This design was run with a modified .lib file in place of the original IHP SG13G2 PDK's. Gate delays, capacitances and power were changed (see the excerpt below), so these are not the results of the original IHP SG13G2. The PDK's .lef, .gds and wire RC files are unchanged.

`config.mk`:
```
export PLATFORM = ihp-sg13g2
export DESIGN_NAME = seg_scan8
export DESIGN_NICKNAME = d
export VERILOG_FILES = /design/src/rtl/seg_pkg.sv /design/src/rtl/bcd_to_seg7.sv /design/src/rtl/seg_scan8.sv
export SDC_FILE = /design/constraint.sdc
export NUM_CORES = 1
export LEC_CHECK = 0
export ABC_AREA = 1
export BUFFER_PORTS_ARGS = -buffer_cell sg13g2_buf_2
export CORE_ASPECT_RATIO = 1.4
export CORE_MARGIN = 20
export CORE_UTILIZATION = 56
export CTS_CLUSTER_SIZE = 6
export DETAILED_ROUTE_END_ITERATION = 12
export LIB_FILES = /design/modified/sg13g2_stdcell_typ_1p20V_25C.lib
export PLACE_DENSITY_LB_ADDON = 0.08
export SLEW_MARGIN = 10
export SYNTH_ARGS = -nofsm -noshare
export SYNTH_HDL_FRONTEND = slang
export SYNTH_HIERARCHICAL = 1
export SYNTH_SLANG_ARGS = --single-unit
```
`constraint.sdc`:
```
create_clock -name clk100mhz -period 2.4 [get_ports clk100mhz]
set_clock_uncertainty 0.15 [all_clocks]
set_input_delay 0.24 -clock clk100mhz [delete_from_list [all_inputs] [get_ports clk100mhz]]
set_output_delay 0.24 -clock clk100mhz [all_outputs]
set_load 0.05 [all_outputs]
```
`src/rtl/seg_pkg.sv`:
```
// Shared constants, FSM encoding and the 7-segment glyph table for the digit scanner.
package seg_pkg;

    localparam logic [6:0] SEG_BLANK = 7'h7F;
    localparam logic [6:0] SEG_DASH  = 7'h3F;

    typedef enum logic {
        ST_BLANK = 1'b0,
        ST_SHOW  = 1'b1
    } state_e;

    // Active-low {g,f,e,d,c,b,a}; non-BCD nibbles render as a dash.
    function automatic logic [6:0] seg7_of(input logic [3:0] bcd);
        case (bcd)
            4'd0:    seg7_of = 7'h40;
            4'd1:    seg7_of = 7'h79;
            4'd2:    seg7_of = 7'h24;
            4'd3:    seg7_of = 7'h30;
            4'd4:    seg7_of = 7'h19;
            4'd5:    seg7_of = 7'h12;
            4'd6:    seg7_of = 7'h02;
            4'd7:    seg7_of = 7'h78;
            4'd8:    seg7_of = 7'h00;
            4'd9:    seg7_of = 7'h10;
            default: seg7_of = SEG_DASH;
        endcase
    endfunction

endpackage

```
`src/rtl/bcd_to_seg7.sv`:
```
// Combinational nibble to active-low 7-segment pattern.
module bcd_to_seg7
    import seg_pkg::*;
(
    input  logic [3:0] nib,
    output logic [6:0] seg
);

    assign seg = seg7_of(nib);

endmodule

```
`src/rtl/seg_scan8.sv`:
```
// 8-digit common-anode 7-segment scanner with inter-digit blanking and
// optional blinking of the half being edited.
module seg_scan8
    import seg_pkg::*;
#(
    parameter int unsigned SCAN_DIV  = 100000,
    parameter int unsigned BLANK_CYC = 1000,
    parameter int unsigned BLINK_DIV = 25000000
) (
    input  logic        clk100mhz,
    input  logic        rst_n,
    input  logic [31:0] NUMBER,
    input  logic [7:0]  dp_in,
    input  logic        edit_sel,
    input  logic        blink_en,
    output logic [7:0]  an,
    output logic [6:0]  seg,
    output logic        dp
);

    localparam int unsigned SHOW_CYC = SCAN_DIV - BLANK_CYC;
    localparam int unsigned SW       = (SCAN_DIV > 2) ? $clog2(SCAN_DIV) : 1;
    localparam int unsigned BW       = (BLINK_DIV > 2) ? $clog2(BLINK_DIV) : 1;

    localparam logic [SW-1:0] BLANK_LAST = SW'(BLANK_CYC - 1);
    localparam logic [SW-1:0] SHOW_LAST  = SW'(SHOW_CYC - 1);
    localparam logic [BW-1:0] BLINK_LAST = BW'(BLINK_DIV - 1);

    state_e        state;
    logic [SW-1:0] slot_cnt;
    logic [2:0]    idx;
    logic [3:0]    nib;
    logic          dpl;
    logic [BW-1:0] blink_cnt;
    logic          blink_phase;

    logic [2:0]    idx_nx;
    logic [6:0]    seg_dec;
    logic          hide;

    bcd_to_seg7 u_dec (
        .nib (nib),
        .seg (seg_dec)
    );

    assign idx_nx = idx + 3'd1;
    // idx[2] set means upper half; edit_sel=0 edits the upper half.
    assign hide   = blink_en & ~blink_phase & (idx[2] ^ edit_sel);

    always_ff @(posedge clk100mhz or negedge rst_n) begin
        if (!rst_n) begin
            state    <= ST_BLANK;
            slot_cnt <= '0;
            idx      <= 3'd7;
            nib      <= 4'h0;
            dpl      <= 1'b0;
            an       <= 8'hFF;
            seg      <= SEG_BLANK;
            dp       <= 1'b1;
        end else begin
            unique case (state)
                ST_BLANK: begin
                    an  <= 8'hFF;
                    seg <= SEG_BLANK;
                    dp  <= 1'b1;
                    if (slot_cnt == BLANK_LAST) begin
                        slot_cnt <= '0;
                        idx      <= idx_nx;
                        nib      <= NUMBER[{idx_nx, 2'b00} +: 4];
                        dpl      <= dp_in[idx_nx];
                        state    <= ST_SHOW;
                    end else begin
                        slot_cnt <= slot_cnt + 1'b1;
                    end
                end
                ST_SHOW: begin
                    if (hide) begin
                        an  <= 8'hFF;
                        seg <= SEG_BLANK;
                        dp  <= 1'b1;
                    end else begin
                        an  <= ~(8'b1 << idx);
                        seg <= seg_dec;
                        dp  <= ~dpl;
                    end
                    if (slot_cnt == SHOW_LAST) begin
                        slot_cnt <= '0;
                        state    <= ST_BLANK;
                    end else begin
                        slot_cnt <= slot_cnt + 1'b1;
                    end
                end
                default: state <= ST_BLANK;
            endcase
        end
    end

    always_ff @(posedge clk100mhz or negedge rst_n) begin
        if (!rst_n) begin
            blink_cnt   <= '0;
            blink_phase <= 1'b1;
        end else if (!blink_en) begin
            blink_cnt   <= '0;
            blink_phase <= 1'b1;
        end else if (blink_cnt == BLINK_LAST) begin
            blink_cnt   <= '0;
            blink_phase <= ~blink_phase;
        end else begin
            blink_cnt   <= blink_cnt + 1'b1;
        end
    end

endmodule

```
`ihp-sg13g2_excerpts/config.mk`:
```
# Excerpt of ihp-sg13g2/config.mk
# The design's config.mk overrides what is set with ?=.
export DONT_USE_CELLS += \
sg13g2_lgcp_1 \
sg13g2_sighold \
sg13g2_slgcp_1 \
sg13g2_dfrbp_2
export IO_PLACER_V ?= Metal2
export IO_PLACER_H ?= Metal3
export CORE_MARGIN ?= 17.5
export PLACE_DENSITY ?= 0.65
export MIN_ROUTING_LAYER    ?= Metal2
export MAX_ROUTING_LAYER    ?= Metal5
```
`ihp-sg13g2_excerpts/tech.lef`:
```
# Excerpt of ihp-sg13g2/lef/sg13g2_tech.lef
LAYER Metal1
  TYPE ROUTING ;
  DIRECTION HORIZONTAL ;
  PITCH 0.42 ;
  WIDTH 0.16 ;
END Metal1
LAYER Metal2
  TYPE ROUTING ;
  DIRECTION VERTICAL ;
  PITCH 0.48 ;
  WIDTH 0.20 ;
END Metal2
LAYER Metal3
  TYPE ROUTING ;
  DIRECTION HORIZONTAL ;
  PITCH 0.42 ;
  WIDTH 0.20 ;
END Metal3
LAYER Metal4
  TYPE ROUTING ;
  DIRECTION VERTICAL ;
  PITCH 0.48 ;
  WIDTH 0.20 ;
END Metal4
LAYER Metal5
  TYPE ROUTING ;
  DIRECTION HORIZONTAL ;
  PITCH 0.42 ;
  WIDTH 0.20 ;
END Metal5
# Excerpt of ihp-sg13g2/lef/sg13g2_stdcell.lef
SITE CoreSite
  CLASS CORE ;
  SIZE 0.48 BY 3.78 ;
END CoreSite
```
`ihp-sg13g2_excerpts/setRC.tcl`:
```
# Excerpt of ihp-sg13g2/setRC.tcl
# Resistance in kohm and capacitance in pF, per um of wire. Final timing uses extracted values instead.
set_layer_rc -layer Metal2 -resistance 2.53519E-03 -capacitance 1.69121E-04
set_layer_rc -layer Metal3 -resistance 1.54329E-03 -capacitance 1.82832E-04
set_layer_rc -layer Metal4 -resistance 6.31424E-04 -capacitance 1.66454E-04
set_layer_rc -layer Metal5 -resistance 6.84051E-04 -capacitance 8.57431E-05
set_wire_rc -signal -resistance 2.07259E-03 -capacitance 1.73072E-04
set_wire_rc -clock -resistance 2.48603E-03 -capacitance 1.44812E-04
```
`ihp-sg13g2_excerpts/modified/cells.lib`:
```
/* modified .lib (not the original values) */
/* An excerpt, not the whole library; the values are the modified ones that the flow read. Cells:
   for some kinds of gate, the type with the most instances after synthesis of the first run. Some
   cells of the worst setup path after layout of the first run are included. Delay tables are given
   for some arcs of that path, cut to the rows and columns near its slews and loads. Further tables
   are examples, with their first few index points only. Other cells, attributes and tables are
   omitted. */
/* /design/modified/sg13g2_stdcell_typ_1p20V_25C.lib (modified) */
library (sg13g2_stdcell_typ_1p20V_25C) {
  delay_model : table_lookup;
  capacitive_load_unit (1,pf);
  leakage_power_unit : "1pW";
  time_unit : "1ns";
  voltage_unit : "1V";
  nom_voltage : 1.2;
  power_lut_template (POWER_7x7ds1) {
    variable_1 : input_transition_time;
    variable_2 : total_output_net_capacitance;
  }
  lu_table_template (TIMING_DELAY_7x7ds1) {
    variable_1 : input_net_transition;
    variable_2 : total_output_net_capacitance;
  }
  power_lut_template (passive_POWER_7x1ds1) {
    variable_1 : input_transition_time;
  }
  cell (sg13g2_a22oi_1) {
    area : 10.8486;
    cell_leakage_power : 179.136;
    pin (Y) {
      direction : "output";
      function : "!((A1*A2)+(B1*B2))";
      timing () {
        related_pin : "A1";
        timing_sense : negative_unate;
        timing_type : combinational;
        cell_rise (TIMING_DELAY_7x7ds1) {
          index_1 ("0.0186, 0.0966");
          index_2 ("0.001, 0.0234, 0.039");
          values ( \
            "0.0800314, 0.274614, 0.408097", \
            "0.121401, 0.323907, 0.457942" \
          );
        }
      }
    }
    pin (A1) {
      direction : "input";
      capacitance : 0.00263807;
    }
    pin (A2) {
      direction : "input";
      capacitance : 0.00263134;
    }
    pin (B1) {
      direction : "input";
      capacitance : 0.00258219;
    }
    pin (B2) {
      direction : "input";
      capacitance : 0.00256308;
    }
  }
  cell (sg13g2_and2_1) {
    area : 9.072;
    cell_leakage_power : 118.345;
    pin (X) {
      direction : "output";
      function : "(A*B)";
      timing () {
        related_pin : "A";
        timing_sense : positive_unate;
        timing_type : combinational;
        cell_rise (TIMING_DELAY_7x7ds1) {
          index_1 ("0.0186, 0.0966, 0.174");
          index_2 ("0.001, 0.0234");
          values ( \
            "0.0676235, 0.137784", \
            "0.100457, 0.17161", \
            "0.122003, 0.193999" \
          );
        }
      }
    }
    pin (A) {
      direction : "input";
      capacitance : 0.00203405;
    }
    pin (B) {
      direction : "input";
      capacitance : 0.0020289;
    }
  }
  cell (sg13g2_buf_1) {
    area : 7.2576;
    cell_leakage_power : 79.4282;
    pin (X) {
      direction : "output";
      function : "A";
      timing () {
        related_pin : "A";
        timing_sense : positive_unate;
        timing_type : combinational;
        cell_rise (TIMING_DELAY_7x7ds1) {
          index_1 ("0.0186, 0.0966");
          index_2 ("0.001, 0.0234");
          values ( \
            "0.05318, 0.123387", \
            "0.0887825, 0.159674" \
          );
        }
      }
    }
    pin (A) {
      direction : "input";
      capacitance : 0.00190125;
    }
  }
  cell (sg13g2_dfrbpq_1) {
    area : 48.9888;
    cell_leakage_power : 719.828;
    pin (Q) {
      direction : "output";
      function : "IQ";
      timing () {
        related_pin : "CLK";
        timing_sense : non_unate;
        timing_type : rising_edge;
        cell_rise (TIMING_DELAY_7x7ds1) {
          index_1 ("0.0186, 0.0966, 0.174");
          index_2 ("0.001, 0.0234");
          values ( \
            "0.228216, 0.323472", \
            "0.283069, 0.379165", \
            "0.320546, 0.416465" \
          );
        }
      }
    }
    pin (CLK) {
      direction : "input";
      capacitance : 0.00204956;
      internal_power () {
        rise_power (passive_POWER_7x1ds1) {
          index_1 ("0.0186, 0.0966, 0.174");
          values ( \
            "0.0162388, 0.0156709, 0.0157097" \
          );
        }
      }
    }
    pin (D) {
      direction : "input";
      capacitance : 0.00105052;
    }
    pin (RESET_B) {
      direction : "input";
      capacitance : 0.00376413;
    }
    ff (IQ,IQN) {
      clear : "RESET_B'";
      clocked_on : "CLK";
      next_state : "D";
    }
  }
  cell (sg13g2_inv_1) {
    area : 5.4432;
    cell_leakage_power : 78.124;
    pin (Y) {
      direction : "output";
      function : "!(A)";
      timing () {
        related_pin : "A";
        timing_sense : negative_unate;
        timing_type : combinational;
        cell_rise (TIMING_DELAY_7x7ds1) {
          index_1 ("0.0186, 0.0966, 0.174");
          index_2 ("0.001, 0.0234");
          values ( \
            "0.0185082, 0.0764072", \
            "0.0358501, 0.114641", \
            "0.0445134, 0.144927" \
          );
        }
      }
    }
    pin (A) {
      direction : "input";
      capacitance : 0.00226529;
    }
  }
  cell (sg13g2_nand2_1) {
    area : 7.2576;
    cell_leakage_power : 65.8089;
    pin (Y) {
      direction : "output";
      function : "!(A*B)";
      internal_power () {
        related_pin : "B";
        rise_power (POWER_7x7ds1) {
          index_1 ("0.0186, 0.0966");
          index_2 ("0.001, 0.0234");
          values ( \
            "0.00187979, 0.00202197", \
            "0.00173278, 0.00189078" \
          );
        }
      }
    }
    pin (A) {
      direction : "input";
      capacitance : 0.00239532;
    }
    pin (B) {
      direction : "input";
      capacitance : 0.00247184;
    }
  }
  cell (sg13g2_nand2_2) {
    area : 10.8864;
    pin (Y) {
      direction : "output";
      function : "!(A*B)";
      timing () {
        related_pin : "A";
        timing_sense : negative_unate;
        timing_type : combinational;
        cell_fall (TIMING_DELAY_7x7ds1) {
          index_1 ("0.0186, 0.0966");
          index_2 ("0.001, 0.0468");
          values ( \
            "0.0272038, 0.125917", \
            "0.0476909, 0.166487" \
          );
        }
      }
    }
    pin (A) {
      direction : "input";
      capacitance : 0.00464104;
    }
    pin (B) {
      direction : "input";
      capacitance : 0.0047419;
    }
  }
  cell (sg13g2_nand3_1) {
    area : 9.072;
    pin (Y) {
      direction : "output";
      function : "!(A*B*C)";
      timing () {
        related_pin : "A";
        timing_sense : negative_unate;
        timing_type : combinational;
        cell_fall (TIMING_DELAY_7x7ds1) {
          index_1 ("0.0186, 0.0966, 0.174");
          index_2 ("0.001, 0.0234, 0.039");
          values ( \
            "0.043051, 0.176638, 0.26784", \
            "0.0680322, 0.212739, 0.304461", \
            "0.0839205, 0.247282, 0.340819" \
          );
        }
      }
    }
    pin (A) {
      direction : "input";
      capacitance : 0.00239021;
    }
    pin (B) {
      direction : "input";
      capacitance : 0.00249788;
    }
    pin (C) {
      direction : "input";
      capacitance : 0.00247271;
    }
  }
  cell (sg13g2_nand4_1) {
    area : 10.8864;
    pin (Y) {
      direction : "output";
      function : "!(A*B*C*D)";
      timing () {
        related_pin : "A";
        timing_sense : negative_unate;
        timing_type : combinational;
        cell_fall (TIMING_DELAY_7x7ds1) {
          index_1 ("0.0966, 0.174, 0.3294");
          index_2 ("0.001, 0.0234");
          values ( \
            "0.0816181, 0.264111", \
            "0.0996689, 0.29669", \
            "0.125504, 0.355568" \
          );
        }
      }
    }
    pin (A) {
      direction : "input";
      capacitance : 0.00238295;
    }
    pin (B) {
      direction : "input";
      capacitance : 0.00249858;
    }
    pin (C) {
      direction : "input";
      capacitance : 0.00251413;
    }
    pin (D) {
      direction : "input";
      capacitance : 0.00248945;
    }
  }
  cell (sg13g2_nor2_1) {
    area : 7.2576;
    cell_leakage_power : 58.8757;
    pin (Y) {
      direction : "output";
      function : "!(A+B)";
      internal_power () {
        related_pin : "B";
        rise_power (POWER_7x7ds1) {
          index_1 ("0.0186, 0.0966");
          index_2 ("0.001, 0.0234, 0.039");
          values ( \
            "0.00395054, 0.00468944, 0.00469388", \
            "0.003803, 0.00424148, 0.00430429" \
          );
        }
      }
    }
    pin (A) {
      direction : "input";
      capacitance : 0.00218929;
    }
    pin (B) {
      direction : "input";
      capacitance : 0.00210172;
    }
  }
  cell (sg13g2_nor2_2) {
    area : 10.8864;
    pin (Y) {
      direction : "output";
      function : "!(A+B)";
      timing () {
        related_pin : "B";
        timing_sense : negative_unate;
        timing_type : combinational;
        cell_fall (TIMING_DELAY_7x7ds1) {
          index_1 ("0.0186, 0.0966");
          index_2 ("0.001, 0.0234");
          values ( \
            "0.0201522, 0.0485626", \
            "0.039406, 0.0887908" \
          );
        }
      }
    }
    pin (A) {
      direction : "input";
      capacitance : 0.00417839;
    }
    pin (B) {
      direction : "input";
      capacitance : 0.00403511;
    }
  }
  cell (sg13g2_o21ai_1) {
    area : 9.072;
    cell_leakage_power : 121.574;
    pin (Y) {
      direction : "output";
      function : "!((A1+A2)*B1)";
      timing () {
        related_pin : "A1";
        timing_sense : negative_unate;
        timing_type : combinational;
        cell_rise (TIMING_DELAY_7x7ds1) {
          index_1 ("0.0186, 0.0966");
          index_2 ("0.001, 0.0234, 0.039");
          values ( \
            "0.10561, 0.353331, 0.522955", \
            "0.15065, 0.404531, 0.574602" \
          );
        }
      }
    }
    pin (A1) {
      direction : "input";
      capacitance : 0.00266352;
    }
    pin (A2) {
      direction : "input";
      capacitance : 0.00263907;
    }
    pin (B1) {
      direction : "input";
      capacitance : 0.00253561;
    }
  }
  cell (sg13g2_xnor2_1) {
    area : 14.5152;
    cell_leakage_power : 142.18;
    pin (Y) {
      direction : "output";
      function : "!(A^B)";
      timing () {
        related_pin : "A";
        timing_sense : non_unate;
        timing_type : combinational;
        cell_rise (TIMING_DELAY_7x7ds1) {
          index_1 ("0.0186, 0.0966");
          index_2 ("0.001, 0.0234");
          values ( \
            "0.0783304, 0.268438", \
            "0.11799, 0.31476" \
          );
        }
      }
    }
    pin (A) {
      direction : "input";
      capacitance : 0.00382282;
    }
    pin (B) {
      direction : "input";
      capacitance : 0.00346005;
    }
  }
}
```
# results with the modified .lib
## After elaboration in Yosys (flattened, before gate mapping)

Memories as Yosys holds them, arrays and structs flattened.
Cells that the tools add are included.

- Bits in read-only memories: 112
- Memories kept: 1
- Register bits: 68
- Bits of input ports: 44
- Output and inout port bits: 16

Memory list:

| name | words | width | read ports | clocked after Yosys merged registers in | wr ports | RTL line | RTL |
|---|---|---|---|---|---|---|---|
| (name not given) | 16 | 7 | 1 | 0 | 0 | seg_pkg.sv:14 | `case (bcd)` |

- Reductions and logical operators: 1
- Shifts and indexed selects: 2
- Eq/ne operators: 4
- Bitwise logic cells: 7
- Add/sub/neg operators: 3
- Multiplexer cells: 18
- Order comparisons: 1

Operators with widths:

| cell | number |
|---|---|
| 2-to-1 mux 25 bit | 2 |
| 2-to-1 mux 17 bit | 2 |
| case mux 17 bit (2 select lines) | 1 |
| indexed part select 32 x 6 -> 4 bit | 1 |
| adder 25 x 1 -> 25 bit, second input constant | 1 |
| == test 25 bit, second input constant | 1 |
| adder 17 x 1 -> 17 bit, second input constant | 1 |
| == test 17 x 10 -> 1 bit, second input constant | 1 |
| == test 17 bit, second input constant | 1 |
| case mux 8 bit (2 select lines) | 1 |
| case mux 7 bit (2 select lines) | 1 |
| 2-to-1 mux 8 bit | 1 |
| NOT 8 bit | 1 |
| << shifter 1 x 3 -> 8 bit, first input constant | 1 |
| 2-to-1 mux 7 bit | 1 |
| 2-to-1 mux 1 bit | 6 |
| < comparator 3 x 4 -> 1 bit, second input constant | 1 |
| case mux 1 bit (2 select lines) | 2 |
| adder 3 x 1 -> 3 bit, second input constant | 1 |
| binary-select mux 1 bit (select 3 bit) | 1 |
| NOT 1 bit | 3 |
| AND 1 bit | 2 |
| != test 2 x 1 -> 1 bit, second input constant | 1 |
| AND reduction 2 bit | 1 |
| bitwise XOR 1 bit | 1 |

## Longest topological paths before layout

Gate-level depths: netlist of the first run.

- Depth after elaboration: 5
- Gate-level depth with buffers: 14
- Gate-level depth less buffers: 14

## Hierarchy

Netlist of the first run, hierarchy kept.

Modules (own cells, without submodules):

| module | instances | area an instance (µm²) | cells each |
|---|---|---|---|
| seg_scan8 | 1 | 5830.7 | 368 |
| bcd_to_seg7 | 1 | 232.2 | 27 |

## Worst setup path after synthesis of the first run

Ideal clock, no wire load.

- Kind: reg2reg
- Start point: reg blink_cnt[0]
- End point: reg blink_cnt[21]
- Period minus slack after synthesis: 1719 ps
- Stages on the path, launching flop included: 12
- Library setup time: 171 ps
- Arrival: 1398 ps
- Setup slack: 681 ps
- Cells stage by stage: dfrbpq_1 nand2_2 nor3_2 nand4_1 nor3_2 nand3_1 nor3_2 nand3_1 nor3_2 and2_1 nor2_2 nor2_2

- Longest elaborated chain between the ends: 3
- Elaborated cells between the ends (all ways): 4
- Classes of those cells: 1 x add/sub; 1 x eq/ne; 2 x mux

RTL lines:

| item | RTL line | RTL |
|---|---|---|
| start, declared | seg_scan8.sv:34 | `logic [BW-1:0] blink_cnt;` |
| start signal, assigned | seg_scan8.sv:109 | `blink_cnt <= blink_cnt + 1'b1;` |
| adder 25 x 1 -> 25 bit / == test 25 bit (equally long branches) | seg_scan8.sv:109, seg_scan8.sv:105 |  |
| 2-to-1 mux 25 bit (*) | seg_scan8.sv:105 | `end else if (blink_cnt == BLINK_LAST) begin` |
| 2-to-1 mux 25 bit (*) | seg_scan8.sv:102 | `end else if (!blink_en) begin` |

Every way passes the cells marked *; elsewhere a longest branch is shown, timed or not.
A chain may end at the register's enable or synchronous reset.

## Worst setup path after layout of the first run

Ends and elaborated chain as after synthesis.

## Use of the excerpt's cells after synthesis of the first run

Cells by type:

| cell type | number | area of all instances (µm²) |
|---|---|---|
| dfrbpq_1 | 68 | 3331.2 |
| inv_1 | 60 | 326.6 |
| nor2_1 | 59 | 428.2 |
| nand2_1 | 48 | 348.4 |
| nand3_1 | 27 | 244.9 |
| a22oi_1 | 20 | 217.0 |
| and2_1 | 10 | 90.7 |
| o21ai_1 | 8 | 72.6 |
| xnor2_1 | 7 | 101.6 |
| nor2_2 | 6 | 65.3 |
| buf_1 | 6 | 43.5 |
| nand4_1 | 5 | 54.4 |
| nand2_2 | 1 | 10.9 |
| types not in the excerpt (13) | 70 | 727.6 |
| all cells | 395 | 6063.0 |

## Slew, load and delay along the final worst setup path of the first run

Loads are pin plus wire capacitance. Wire resistance can move a delay away from a plain table lookup.

- Kind: reg2reg
- Clock arrival at the launching flip-flop: 0.3260 ns

Arc by arc:

| cell type | timing arc | edges | wire delay to the input (ns) | input slew (ns) | fanout | output load (pF) | arc delay (ns) |
|---|---|---|---|---|---|---|---|
| dfrbpq_1 | CLK->Q | rise->rise | 0.0000 | 0.0310 | 3 | 0.0107 | 0.2780 |
| nand2_2 | A->Y | rise->fall | 0.0001 | 0.0767 | 3 | 0.0118 | 0.0693 |
| nor3_2 | C->Y | fall->rise | 0.0001 | 0.0534 | 4 | 0.0111 | 0.1051 |
| nand4_1 | A->Y | rise->fall | 0.0001 | 0.1079 | 4 | 0.0132 | 0.1847 |
| nor3_2 | C->Y | fall->rise | 0.0001 | 0.1764 | 4 | 0.0162 | 0.1636 |
| nand3_1 | A->Y | rise->fall | 0.0003 | 0.1525 | 5 | 0.0211 | 0.2209 |
| nor3_2 | C->Y | fall->rise | 0.0004 | 0.2032 | 4 | 0.0132 | 0.1538 |
| nand3_1 | A->Y | rise->fall | 0.0001 | 0.1397 | 4 | 0.0161 | 0.1813 |
| nor3_2 | C->Y | fall->rise | 0.0002 | 0.1620 | 5 | 0.0165 | 0.1616 |
| and2_1 | A->X | rise->rise | 0.0002 | 0.1524 | 2 | 0.0087 | 0.1406 |
| nor2_2 | B->Y | rise->fall | 0.0001 | 0.0513 | 1 | 0.0045 | 0.0341 |
| nor2_2 | B->Y | fall->rise | 0.0000 | 0.0311 | 1 | 0.0027 | 0.0404 |

- Arrival: 2.0610 ns
- Required time: 2.4073 ns
- Setup slack: 0.3463 ns

# results with the modified .lib
==> results of run 1 <==
-- routing by layer --
metal	vias up	routed length [microns]
Metal1	1532	-
Metal2	1167	5690
Metal3	43	4490
Metal4	0	159
Metal5	-	0
-- layout make-up --
| class | instances | share of cell area |
|---|---|---|
| Clock buffer | 29 | 0.0693 |
| Timing Repair Buffer | 80 | 0.0977 |
| Multi-Input combinational cell | 258 | 0.323 |
| Inverter | 63 | 0.0487 |
| Sequential cell | 68 | 0.461 |
-- path summary, 6_finish.rpt --
check / start / to / slack [ns] / cells after the start
setup reg to reg: blink_cnt[0] / blink_cnt[21] / 0.35 / 11
hold / removal: NUMBER[8] / nib[0] / 0.16 / 5
setup / recovery: blink_cnt[0] / blink_cnt[21] / 0.35 / 11
max in group asynchronous: rst_n / blink_cnt[2] / 0.99 / 5
min in group asynchronous: rst_n / nib[0] / 0.40 / 2
hold reg to reg: slot_cnt[0] / slot_cnt[0] / 0.21 / 1
-- worst max-delay path, delay by kind of cell (launching register included) --
kind | cells | cell delay [ns]
flip-flops | 1 | 0.28
AND/OR/NAND/NOR | 11 | 1.44
-- stage by stage --
stage	instance area [sq um]	hold slack (ns)	setup WS (ns)	util	power, mW
final	7230	0.157	0.346	0.706	3.61
after detailed placement	6690	0.201	0.392	0.654	2.33
after global placement	6690	0.197	0.492	0.654	2.33
after global routing	7230	0.171	0.182	0.706	3.69
after floorplan	6060	0.180	0.681	-	2.27
after CTS	7210	0.00461	0.369	0.704	3.63
-- synthesized netlist by cell type --
master / instances
xnor2_1: 7
nand2_2: 1
nor2b_2: 2
a21o_1: 1
nand4_1: 5
a21oi_1: 4
nor4_1: 5
and3_1: 3
nor2_1: 59
and2_1: 10
nand2_1: 48
nand2b_1: 4
a22oi_1: 20
nor3_2: 5
inv_1: 60
inv_4: 1
dfrbpq_1: 68
nor3_1: 29
o21ai_1: 8
xor2_1: 4
nand2b_2: 1
inv_2: 2
nand3_1: 27
nor2b_1: 9
nor2_2: 6
buf_1: 6
-- registers in the layout, summed over array words and instances (netlist names) --
signal and flops:
idx 3, blink_cnt 25, seg 7, dpl 1
dp 1, slot_cnt 17, an 8, state 1
nib 4, blink_phase 1
-- logic make-up (layout without fill, tap and decap cells) --
logic type | after synthesis | count (layout) | synth area share
compound gates | 33 | 33 | 0.0558
xor+xnor | 11 | 11 | 0.0263
buf+inv | 69 | 172 | 0.0652
flops | 68 | 68 | 0.549
simple gates | 214 | 214 | 0.303
-- cells in the final DEF, fill, tap and decap left out, types with 5 or more instances in the layout --
cell	Yosys	final
nor2_1	59	59
nor4_1	5	5
inv_1	60	60
nor3_1	29	29
nor2b_1	9	9
buf_8	0	16
nor3_2	5	5
buf_2	0	71
and2_1	10	10
a22oi_1	20	20
dfrbpq_1	68	68
nand3_1	27	27
xnor2_1	7	7
buf_1	6	19
nand2_1	48	48
nand4_1	5	5
nor2_2	6	6
o21ai_1	8	8
-- power groups by stage --
stage	logic, mW	clock network (mW)	registers [mW]
floorplan	0.0159	0	2.26
global placement	0.0716	0	2.26
detailed placement	0.0727	0	2.26
CTS	0.0746	1.32	2.23
global route	0.0821	1.37	2.23
finish	0.0759	1.30	2.23
==> summary.md, run 1 <==
| Metric | Value |
|---|---|
| Slew HR | 0.896 |
| Final Hold Vio Count | 0 |
| CTS Buffer Depth | 2 |
| Die Area | approximately 0.021 sq mm |
| Rows | 31 |
| Number of warning messages in the yosys log | 4 |
| Fmax | approximately 490 MHz |
| Non-filler instance count after layout | ~500 |
| Share of post-route cells with drive strength above 1 | 0.213 |
| Worst Hold Class | input port to register |
| ANT nets after route | 0 |
| Comb pwr share | 0.021 |
| RSZ-0062 raised after global routing | false |
| Clk slew on worst S/H paths | 0.03 ns |
| Leading area contributor after synthesis | dfrbpq_1 |
| Seq cells post-synth | 68 |
| P_sw | ~0.28 mW |
| Vias | 2742 |
| GR Util Metal2 | 0.193 |
| TritonCTS Buffers | 17 |
| LEAKAGE | 187 nW |
| Int Power | between 3 and 4 mW |
| Crit start category | register |
| Die height | 163 microns |
| Top Ports | 60 |
| Detailed Place HPWL | between 8000 and 9000 microns |
| Tapcell Cnt | 0 |
| Root Buffer | buf_4 |
| Largest net degree at the start of global routing | 17 |
| Post-synthesis cell type count | 26 |
| Core Area | a little over 0.01 sq mm |
| Tmin final | 2.05 ns |
| Crit-path max FO | 5 |
| DRC violations left | 0 |
| Buffers added on ports | slightly below 60 |
| Initial Util | 0.592 |
| Placed insts | 467 |
| Metal4 GRT Util | 0 |
| Critical Path End Type | register |
| Seq/Total Area, Yosys | 0.549 |
| Setup Crit Path Kind | register to register |
| Post-Route WL | 10300 microns |
| Failing checks | fanout limit |
| GPL Wtd Cong | 0.603 |
| First-pass DRT Iterations | 4 |
| First-pass GRT wire length | approximately 17000 microns |
| Clock share of power | 0.360 |
| Multi-input gate area | roughly 0.0023 sq mm |
| Largest cells by area after synthesis | dfrbpq_1, nor2_1, nand2_1, inv_1, nor3_1 |
| Final setup vio count | 0 |
| Layout area overhead | 19.2% |
| Maximum VDD drop | 4940 uV |
| Gr usage total | 0.0741 |
| Post-CTS resize count | 0 |
| Antenna cells | 0 |
| CTS tree | done |
| Vias in the first global route | between 2000 and 3000 |
| First-iteration detailed-routing DRC count | 139 |
| Pwr/cell area | 500 mW/mm^2 |
| Total global routing overflow | 0 |
| Delay of the slowest critical-path stage | between 0.2 and 0.3 ns |
| Htree depth | 4 |
| Via density | between 5 and 6 |
| Critical Path AT | 2.06 ns |
| GR Util Metal3 | 0.113 |
| Setup TNS | 0 ns |
| Clock latency at the later pin of the worst-skew pair | ~0.33 ns |
| Most used cell, CP | nor3_2 |
| Required time of the critical path | ~2.4 ns |
| Slowest CP cell | dfrbpq_1 |
| Fin nets | 532 |
| Max-fanout violation count | 1 |
| Final critical-path share of the clock period | 0.856 |
| Slew Viols, Final | 0 |
| Cts hold-fix bufs | 1 |
| Wire length per cell | between 20 and 25 microns |
| Syn_nets | between 400 and 500 |
| Netlist area before placement | about 0.006 sq mm |
| Worst path cell trace | nand2_2 > nor3_2 > nand4_1 > nor3_2 > nand3_1 > nor3_2 > nand3_1 > nor3_2 > and2_1 > nor2_2 > nor2_2 |
| Filler instances | 484 |
| Worst slew pin tran | 0.260 ns |
| Most crowded layer after global routing | Metal2 |
| CTS Sinks | between 60 and 70 |
| Initial antenna violation count | 0 |
| Post-Syn Instances | approximately 400 |
| Max Cap Viol | 0 |
| Status | finished with violations |
| Post-CTS setup buffers | 0 |
| Syn avg cell area | ~15 sq um |
| Register Area | about 0.0033 sq mm |
| Seq pwr share | 0.619 |
| Post-synth top area share | 0.549 |
| DIE WIDTH | between 100 and 150 microns |
| Sw Ratio | 0.0784 |
No activity file was read; power rests on OpenSTA's default activity.
==> run 2: changes to the inputs <==
--- a/config.mk
+++ b/config.mk
@@ -17,5 +17,4 @@
 export SLEW_MARGIN = 10
 export SYNTH_ARGS = -nofsm -noshare
 export SYNTH_HDL_FRONTEND = slang
-export SYNTH_HIERARCHICAL = 1
 export SYNTH_SLANG_ARGS = --single-unit
# results with the modified .lib
==> run 2 against run 1 <==
Non-clock buffer count shrank 2. Sequential power is essentially flat. Critical endpoint is now blink_cnt[24]. Largest cell class unchanged. The run still ends with fanout limit unresolved. Flip-flop and latch count is the same. Combinational power shrank 7.0%. Total power is essentially flat. Synthesized area shrank 2.9%.
==> summary.md, run 2 <==
| Metric | Value |
|---|---|
| Worst hold slack | 0.0301 ns (-0.127 ns) |
| Delay of the slowest critical-path stage | 0.29 ns (about the same) |
| Vias in the first global route | 2835 (-0.80%) |
| CTS Buffer Depth | 2 (unchanged) |
| Required time of the critical path | 2.42 ns (about the same) |
| Clock latency at the later pin of the worst-skew pair | 0.34 ns (about the same) |
| Post-Route WL | 10600 microns (+2.9%) |
| Post-synthesis cell type count | 23 (-12%) |
| Most common cell in the netlist | inv_1 |
| Gr usage total | 0.0771 (+0.00305) |
| Seq cells post-synth | 68 (unchanged) |
| Status | finished with violations |
| Total global routing overflow | 0 (unchanged) |
| Total power | 3.61 mW (about the same) |
| First-pass DRT Iterations | 4 (unchanged) |
| Via density | 5.72 (+3.9%) |
| Buffers added on ports | 59 (unchanged) |
| GPL Wtd Cong | 0.608 (+0.83%) |
| ANT nets after route | 0 (unchanged) |
| DRC violations left | 0 (unchanged) |
| Slowest CP cell | dfrbpq_1 |
| Setup Crit Path Kind | register to register |
| Rows | 31 (unchanged) |
| Layout area overhead | 19.6% |
| Worst slew pin tran | 0.339 ns (+0.0790 ns) |
| Largest net degree at the start of global routing | 17 (unchanged) |
| Biggest register | blink_cnt |
| DIE WIDTH | 127 microns (-1.0%) |
| Syn avg cell area | 15.5 sq um (+0.96%) |
| Setup TNS | 0 ns (unchanged) |
| RSZ-0062 raised after global routing | false |
| Critical Path AT | 2.12 ns (+0.06 ns) |
| Tmin final | 2.10 ns (+0.0439 ns) |
| CP bufs+invs | 0 (unchanged) |
| Worst Hold Class | input port to asynchronous set/reset pin |
| Final Hold Vio Count | 0 (unchanged) |
| Layout Utilization | 0.696 (-0.0103) |
| CTS Sinks | 68 (unchanged) |
| CP delay by family, top | simple AND/OR/NAND/NOR gates |
| Htree depth | 4 (unchanged) |
| Slew Viols, Final | 0 (unchanged) |
| Failing checks | fanout limit |
| Initial Util | 0.582 (-0.0106) |
| Number of warning messages in the yosys log | 1 (-3) |
| Max Cap Viol | 0 (unchanged) |
| Syn_nets | 424 (-3.4%) |
| Fin nets | 517 (-2.8%) |
| Share of post-route cells with drive strength above 1 | 0.193 (-0.0203) |
| Leading area contributor after synthesis | dfrbpq_1 |
| Detailed Place HPWL | 8440 microns (+0.81%) |
| First-iteration detailed-routing DRC count | 127 (-8.6%) |
| Commonest cells in the netlist | inv_1, dfrbpq_1, nor2_1 |
| Slew HR | 0.865 (-0.0315) |
| Metal4 routed WL | 143 microns (-10%) |
| Metal3 WL | 4550 microns (+1.4%) |
| Antenna cells | 0 (unchanged) |
| Main synth FF type | dfrbpq_1 |
| Clk slew on worst S/H paths | 0.03 ns (about the same) |
| Seq/Total Area, Yosys | 0.566 (+0.0162) |
| Vias | 2762 (+0.73%) |
| Post-CTS resize count | 0 (unchanged) |
| Final critical-path share of the clock period | 0.874 (+0.0183) |
| Pwr/cell area | 513 mW/mm^2 (+2.7%) |
| Post-Syn Instances | 380 (-3.8%) |
| Filler instances | 483 (-0.21%) |
| Netlist area before placement | 0.00589 sq mm (-2.9%) |
| Initial antenna violation count | 0 (unchanged) |
| Tapcell Cnt | 0 (unchanged) |
| CTS tree | done |
| Crit start category | register |
| Critical Path End Type | register |
| Core Area | 0.0101 sq mm (-1.1%) |
| Post-synth top area share | 0.566 (+0.0162) |
| Max-fanout violation count | 1 (unchanged) |
| Wire length per cell | 22.0 microns (+6.1%) |
| WL Metal2 | 5940 microns (+4.4%) |
| TritonCTS Buffers | 17 (unchanged) |
| Top Ports | 60 (unchanged) |
| Fmax | 477 MHz (-2.1%) |
| Die height | 161 microns (-1.1%) |
| Top flop regs | blink_cnt (25), slot_cnt (17), an (8) |
| Root Buffer | buf_4 |
| Max reg flops | 25 (unchanged) |
| LEAKAGE | 186 nW (-0.49%) |
| Worst path cell trace | nand2_2 > nor3_2 > nand4_1 > nor3_2 > nand4_1 > nor3_2 > nand4_1 > nor3_1 > nand3_1 > nand2_1 > nor2b_1 |
| Crit-path max FO | 5 (unchanged) |
| Maximum VDD drop | 5710 uV (+16%) |
| Die Area | 0.0204 sq mm (-2.1%) |
| First-pass GRT wire length | 17400 microns (+0.91%) |
| Most frequent cells in the layout | inv_1, buf_2, nor2_1, dfrbpq_1, nor3_1 |
| Largest cells by area after synthesis | dfrbpq_1, nor2_1, inv_1, nor3_1, a22oi_1 |
| Final setup vio count | 0 (unchanged) |
==> run 2: stage by stage <==
step | instance area, sq um | cells | setup slack, ns
after floorplan | 5890 | 380 | 0.653
after global placement | 6530 | 453 | 0.404
after detailed placement | 6530 | 453 | 0.300
after CTS | 7040 | 483 | 0.289
after global routing | 7040 | 483 | 0.0664
final | 7040 | 483 | 0.302
==> run 2: area by class of cell <==
cell class / count / area, sq um / share of cell area
flip-flops and latches: 68 / 3330 / 0.473
multi-input cells: 237 / 2140 / 0.304
repair buffers: 78 / 682 / 0.0969
clock buffers: 29 / 501 / 0.0711
inverters: 71 / 386 / 0.0549
==> run 2: final timing paths <==
| kind | start | to | slack, ns | depth (start not counted) |
|---|---|---|---|---|
| max | blink_cnt[0] | blink_cnt[24] | 0.30 | 11 |
| min | rst_n | dp | 0.03 | 1 |
| max reg2reg | blink_cnt[0] | blink_cnt[24] | 0.30 | 11 |
| min reg2reg | dpl | dp | 0.21 | 2 |
| max in group asynchronous | rst_n | blink_cnt[10] | 1.41 | 4 |
| min in group clk100mhz | NUMBER[12] | nib[0] | 0.13 | 5 |
==> run 2: cells by family (layout without fill, tap and decap cells) <==
logic type	Yosys count	in the layout	share of synthesized area
simple gates	192	192	0.278
buf+inv	75	178	0.0706
compound gates	35	35	0.0609
xor+xnor	10	10	0.0246
flops	68	68	0.566
==> run 2: timing repair <==
action / in CTS / in global routing
hold buffers: 1 / 0
setup buffers: 0 / 0
endpoints found under the hold margin: 2 / 0
==> run 2: worst register-to-register path: cells and delay by family, from the launching register on <==
kind / cells / stage delay [ns]
simple gates: 11 / 1.50
flops: 1 / 0.29
==> run 2: metal layers <==
layer / track usage / part of all wire / vias up
Metal1: - / - / 1495
Metal4: 0 / 0.013 / 0
Metal5: 0 / 0 / -
Metal2: 0.200 / 0.56 / 1219
Metal3: 0.118 / 0.43 / 48
==> run 2: where the power goes <==
group | internal, mW | switching, mW | total, mW
Combinational | 0.0456 | 0.0249 | 0.0706
Sequential | 2.23 | 0.00113 | 2.23
Clock | 1.05 | 0.265 | 1.31
==> run 3: changes to the inputs <==
==> constraint.sdc (replaced) <==
create_clock -name clk100mhz -period 2.4 [get_ports clk100mhz]
set_clock_uncertainty 0.15 [all_clocks]
set_input_delay 0.12 -clock clk100mhz [delete_from_list [all_inputs] [get_ports clk100mhz]]
set_output_delay 0.12 -clock clk100mhz [all_outputs]
set_load 0.05 [all_outputs]
# results with the modified .lib
==> run 3 against run 2 <==
The flow still finishes with violations (fanout limit). Design area is 0.23% higher. Cell count is 0.21% higher. Flip-flop and latch count stayed put.
==> summary.md, run 3 (synthesis gave the netlist of run 2 again) <==
| Metric | Value |
|---|---|
| DRC violations left | 0 (unchanged) |
| Die height | 161 microns (unchanged) |
| Slew Viols, Final | 0 (unchanged) |
| Setup TNS | 0 ns (unchanged) |
| Status | finished with violations |
| CTS Buffer Depth | 2 (unchanged) |
| Pwr/cell area | 512 mW/mm^2 (-0.28%) |
| Final Hold Vio Count | 0 (unchanged) |
| DIE WIDTH | 127 microns (unchanged) |
| Largest net degree at the start of global routing | 17 (unchanged) |
| Required time of the critical path | 2.42 ns (about the same) |
| Initial antenna violation count | 0 (unchanged) |
| Htree depth | 4 (unchanged) |
| CTS Sinks | 68 (unchanged) |
| Slew HR | 0.861 (-0.00373) |
| Most frequent cells in the layout | inv_1, buf_2, nor2_1, dfrbpq_1, nor3_1 |
| Fmax | 476 MHz (-0.12%) |
| Register Area | 0.00333 sq mm (unchanged) |
| Int Power | 3.32 mW (about the same) |
| Crit-path max FO | 5 (unchanged) |
| Detailed Place HPWL | 8470 microns (+0.32%) |
| Vias | 2776 (+0.51%) |
| Core Area | 0.0101 sq mm (unchanged) |
| Vias in the first global route | 2828 (-0.25%) |
| WL Metal2 | 5960 microns (+0.25%) |
| Setup Crit Path Kind | register to register |
| Tmin final | 2.10 ns (+0.00249 ns) |
| Seq pwr share | 0.618 (about the same) |
| Max reg flops | 25 (unchanged) |
| Worst Hold Class | input port to register |
| LEAKAGE | 190 nW (+2.0%) |
| Worst slew pin tran | 0.348 ns (+0.00935 ns) |
| Root Buffer | buf_4 |
| Final setup vio count | 0 (unchanged) |
| Top flop regs | blink_cnt (25), slot_cnt (17), an (8) |
| Rows | 31 (unchanged) |
| RSZ-0062 raised after global routing | false |
| Post-Route WL | 10800 microns (+1.3%) |
| Total power | 3.61 mW (about the same) |
| Tapcell Cnt | 0 (unchanged) |
| Clock share of power | 0.362 (about the same) |
| Maximum VDD drop | 3560 uV (-38%) |
| TritonCTS Buffers | 17 (unchanged) |
| Buffers added on ports | 59 (unchanged) |
| Critical Path End Type | register |
| First-pass DRT Iterations | 4 (unchanged) |
| ANT nets after route | 0 (unchanged) |
| Filler instances | 458 (-5.2%) |
| Die Area | 0.0204 sq mm (unchanged) |
| Fin nets | 518 (+0.19%) |
| Sw Ratio | 0.0799 (-0.000651) |
| Wire length per cell | 22.3 microns (+1.1%) |
| GPL Wtd Cong | 0.604 (-0.79%) |
| Via density | 5.74 (+0.30%) |
| Crit start category | register |
| CTS tree | done |
| Top Ports | 60 (unchanged) |
| Layout area overhead | 19.9% |
| Share of post-route cells with drive strength above 1 | 0.192 (-0.000398) |
| Max-fanout violation count | 1 (unchanged) |
| Comb pwr share | 0.020 (about the same) |
| Metal3 WL | 4510 microns (-0.88%) |
| Antenna cells | 0 (unchanged) |
| Clk slew on worst S/H paths | 0.03 ns (about the same) |
| Max Cap Viol | 0 (unchanged) |
| Final critical-path share of the clock period | 0.875 (+0.00104) |
| Biggest register | blink_cnt |
| First-pass GRT wire length | 17800 microns (+2.0%) |
| P_sw | 0.289 mW (-0.85%) |
| Metal4 routed WL | 310 microns (+120%) |
| Clock latency at the later pin of the worst-skew pair | 0.33 ns (about the same) |
| Multi-input gate area | 0.00214 sq mm (unchanged) |
| Total global routing overflow | 0 (unchanged) |
| Initial Util | 0.582 (unchanged) |
| Failing checks | fanout limit |
| Gr usage total | 0.0788 (+0.00170) |
| Critical Path AT | 2.12 ns (about the same) |
| First-iteration detailed-routing DRC count | 164 (+29%) |
==> run 3: per-stage QoR <==
step / instances / setup WS, ns / util / cell area (sq um) / hold WS, ns
2_1_floorplan: 380 / 0.653 / - / 5890 / 0.0677
3_3_place_gp: 453 / 0.420 / 0.645 / 6530 / 0.187
3_5_place_dp: 453 / 0.308 / 0.645 / 6530 / 0.189
4_1_cts: 484 / 0.272 / 0.697 / 7060 / 0.00381
5_1_grt: 484 / 0.0228 / 0.697 / 7060 / 0.0333
6_report: 484 / 0.300 / 0.697 / 7060 / 0.0188
==> run 3: power groups by stage <==
stage / logic, mW / clock network [mW] / registers, mW
after detailed placement: 0.0685 / 0 / 2.25
after floorplan: 0.0125 / 0 / 2.25
final: 0.0720 / 1.31 / 2.23
after global routing: 0.0778 / 1.38 / 2.23
after CTS: 0.0722 / 1.32 / 2.23
after global placement: 0.0677 / 0 / 2.25
==> run 3: routing by layer <==
layer   part of all wire  track usage  up-vias
Metal5                 0            0        -
Metal2              0.55        0.209     1210
Metal4             0.029            0        0
Metal1                 -            -     1498
Metal3              0.42        0.117       68
==> run 3: worst paths after layout <==
kind                                   start            end  slack [ns]  cells after the start
worst max-delay path            blink_cnt[0]  blink_cnt[24]        0.30                     11
worst min-delay path              NUMBER[12]         nib[0]        0.02                      5
worst max register to register  blink_cnt[0]  blink_cnt[24]        0.30                     11
worst min register to register           dpl             dp        0.22                      2
max in group asynchronous              rst_n   blink_cnt[2]        1.10                      5
min in group asynchronous              rst_n         idx[1]        0.30                      2
==> run 3: layout make-up <==
type                            instances  area share
Clock buffer                           29      0.0709
Timing Repair Buffer                   79      0.0989
Sequential cell                        68       0.472
Multi-Input combinational cell        237       0.304
Inverter                               71      0.0547
==> run 3: timing repair <==
item	in CTS	in global routing
setup endpoints to repair	0	0
endpoints found under the hold margin	13	0
setup buffers	0	0
gates resized for setup	0	0
hold buffers	2	0
==> run 3: critical path, stage by stage (launching register included) <==
cell and delay [ns]:
dfrbpq_1 0.29, nand2_2 0.07, nor3_2 0.13, nand4_1 0.20, nor3_2 0.15, nand4_1 0.17, nor3_2 0.16, nand4_1 0.24
nor3_1 0.21, nand3_1 0.11, nand2_1 0.04, nor2b_1 0.03
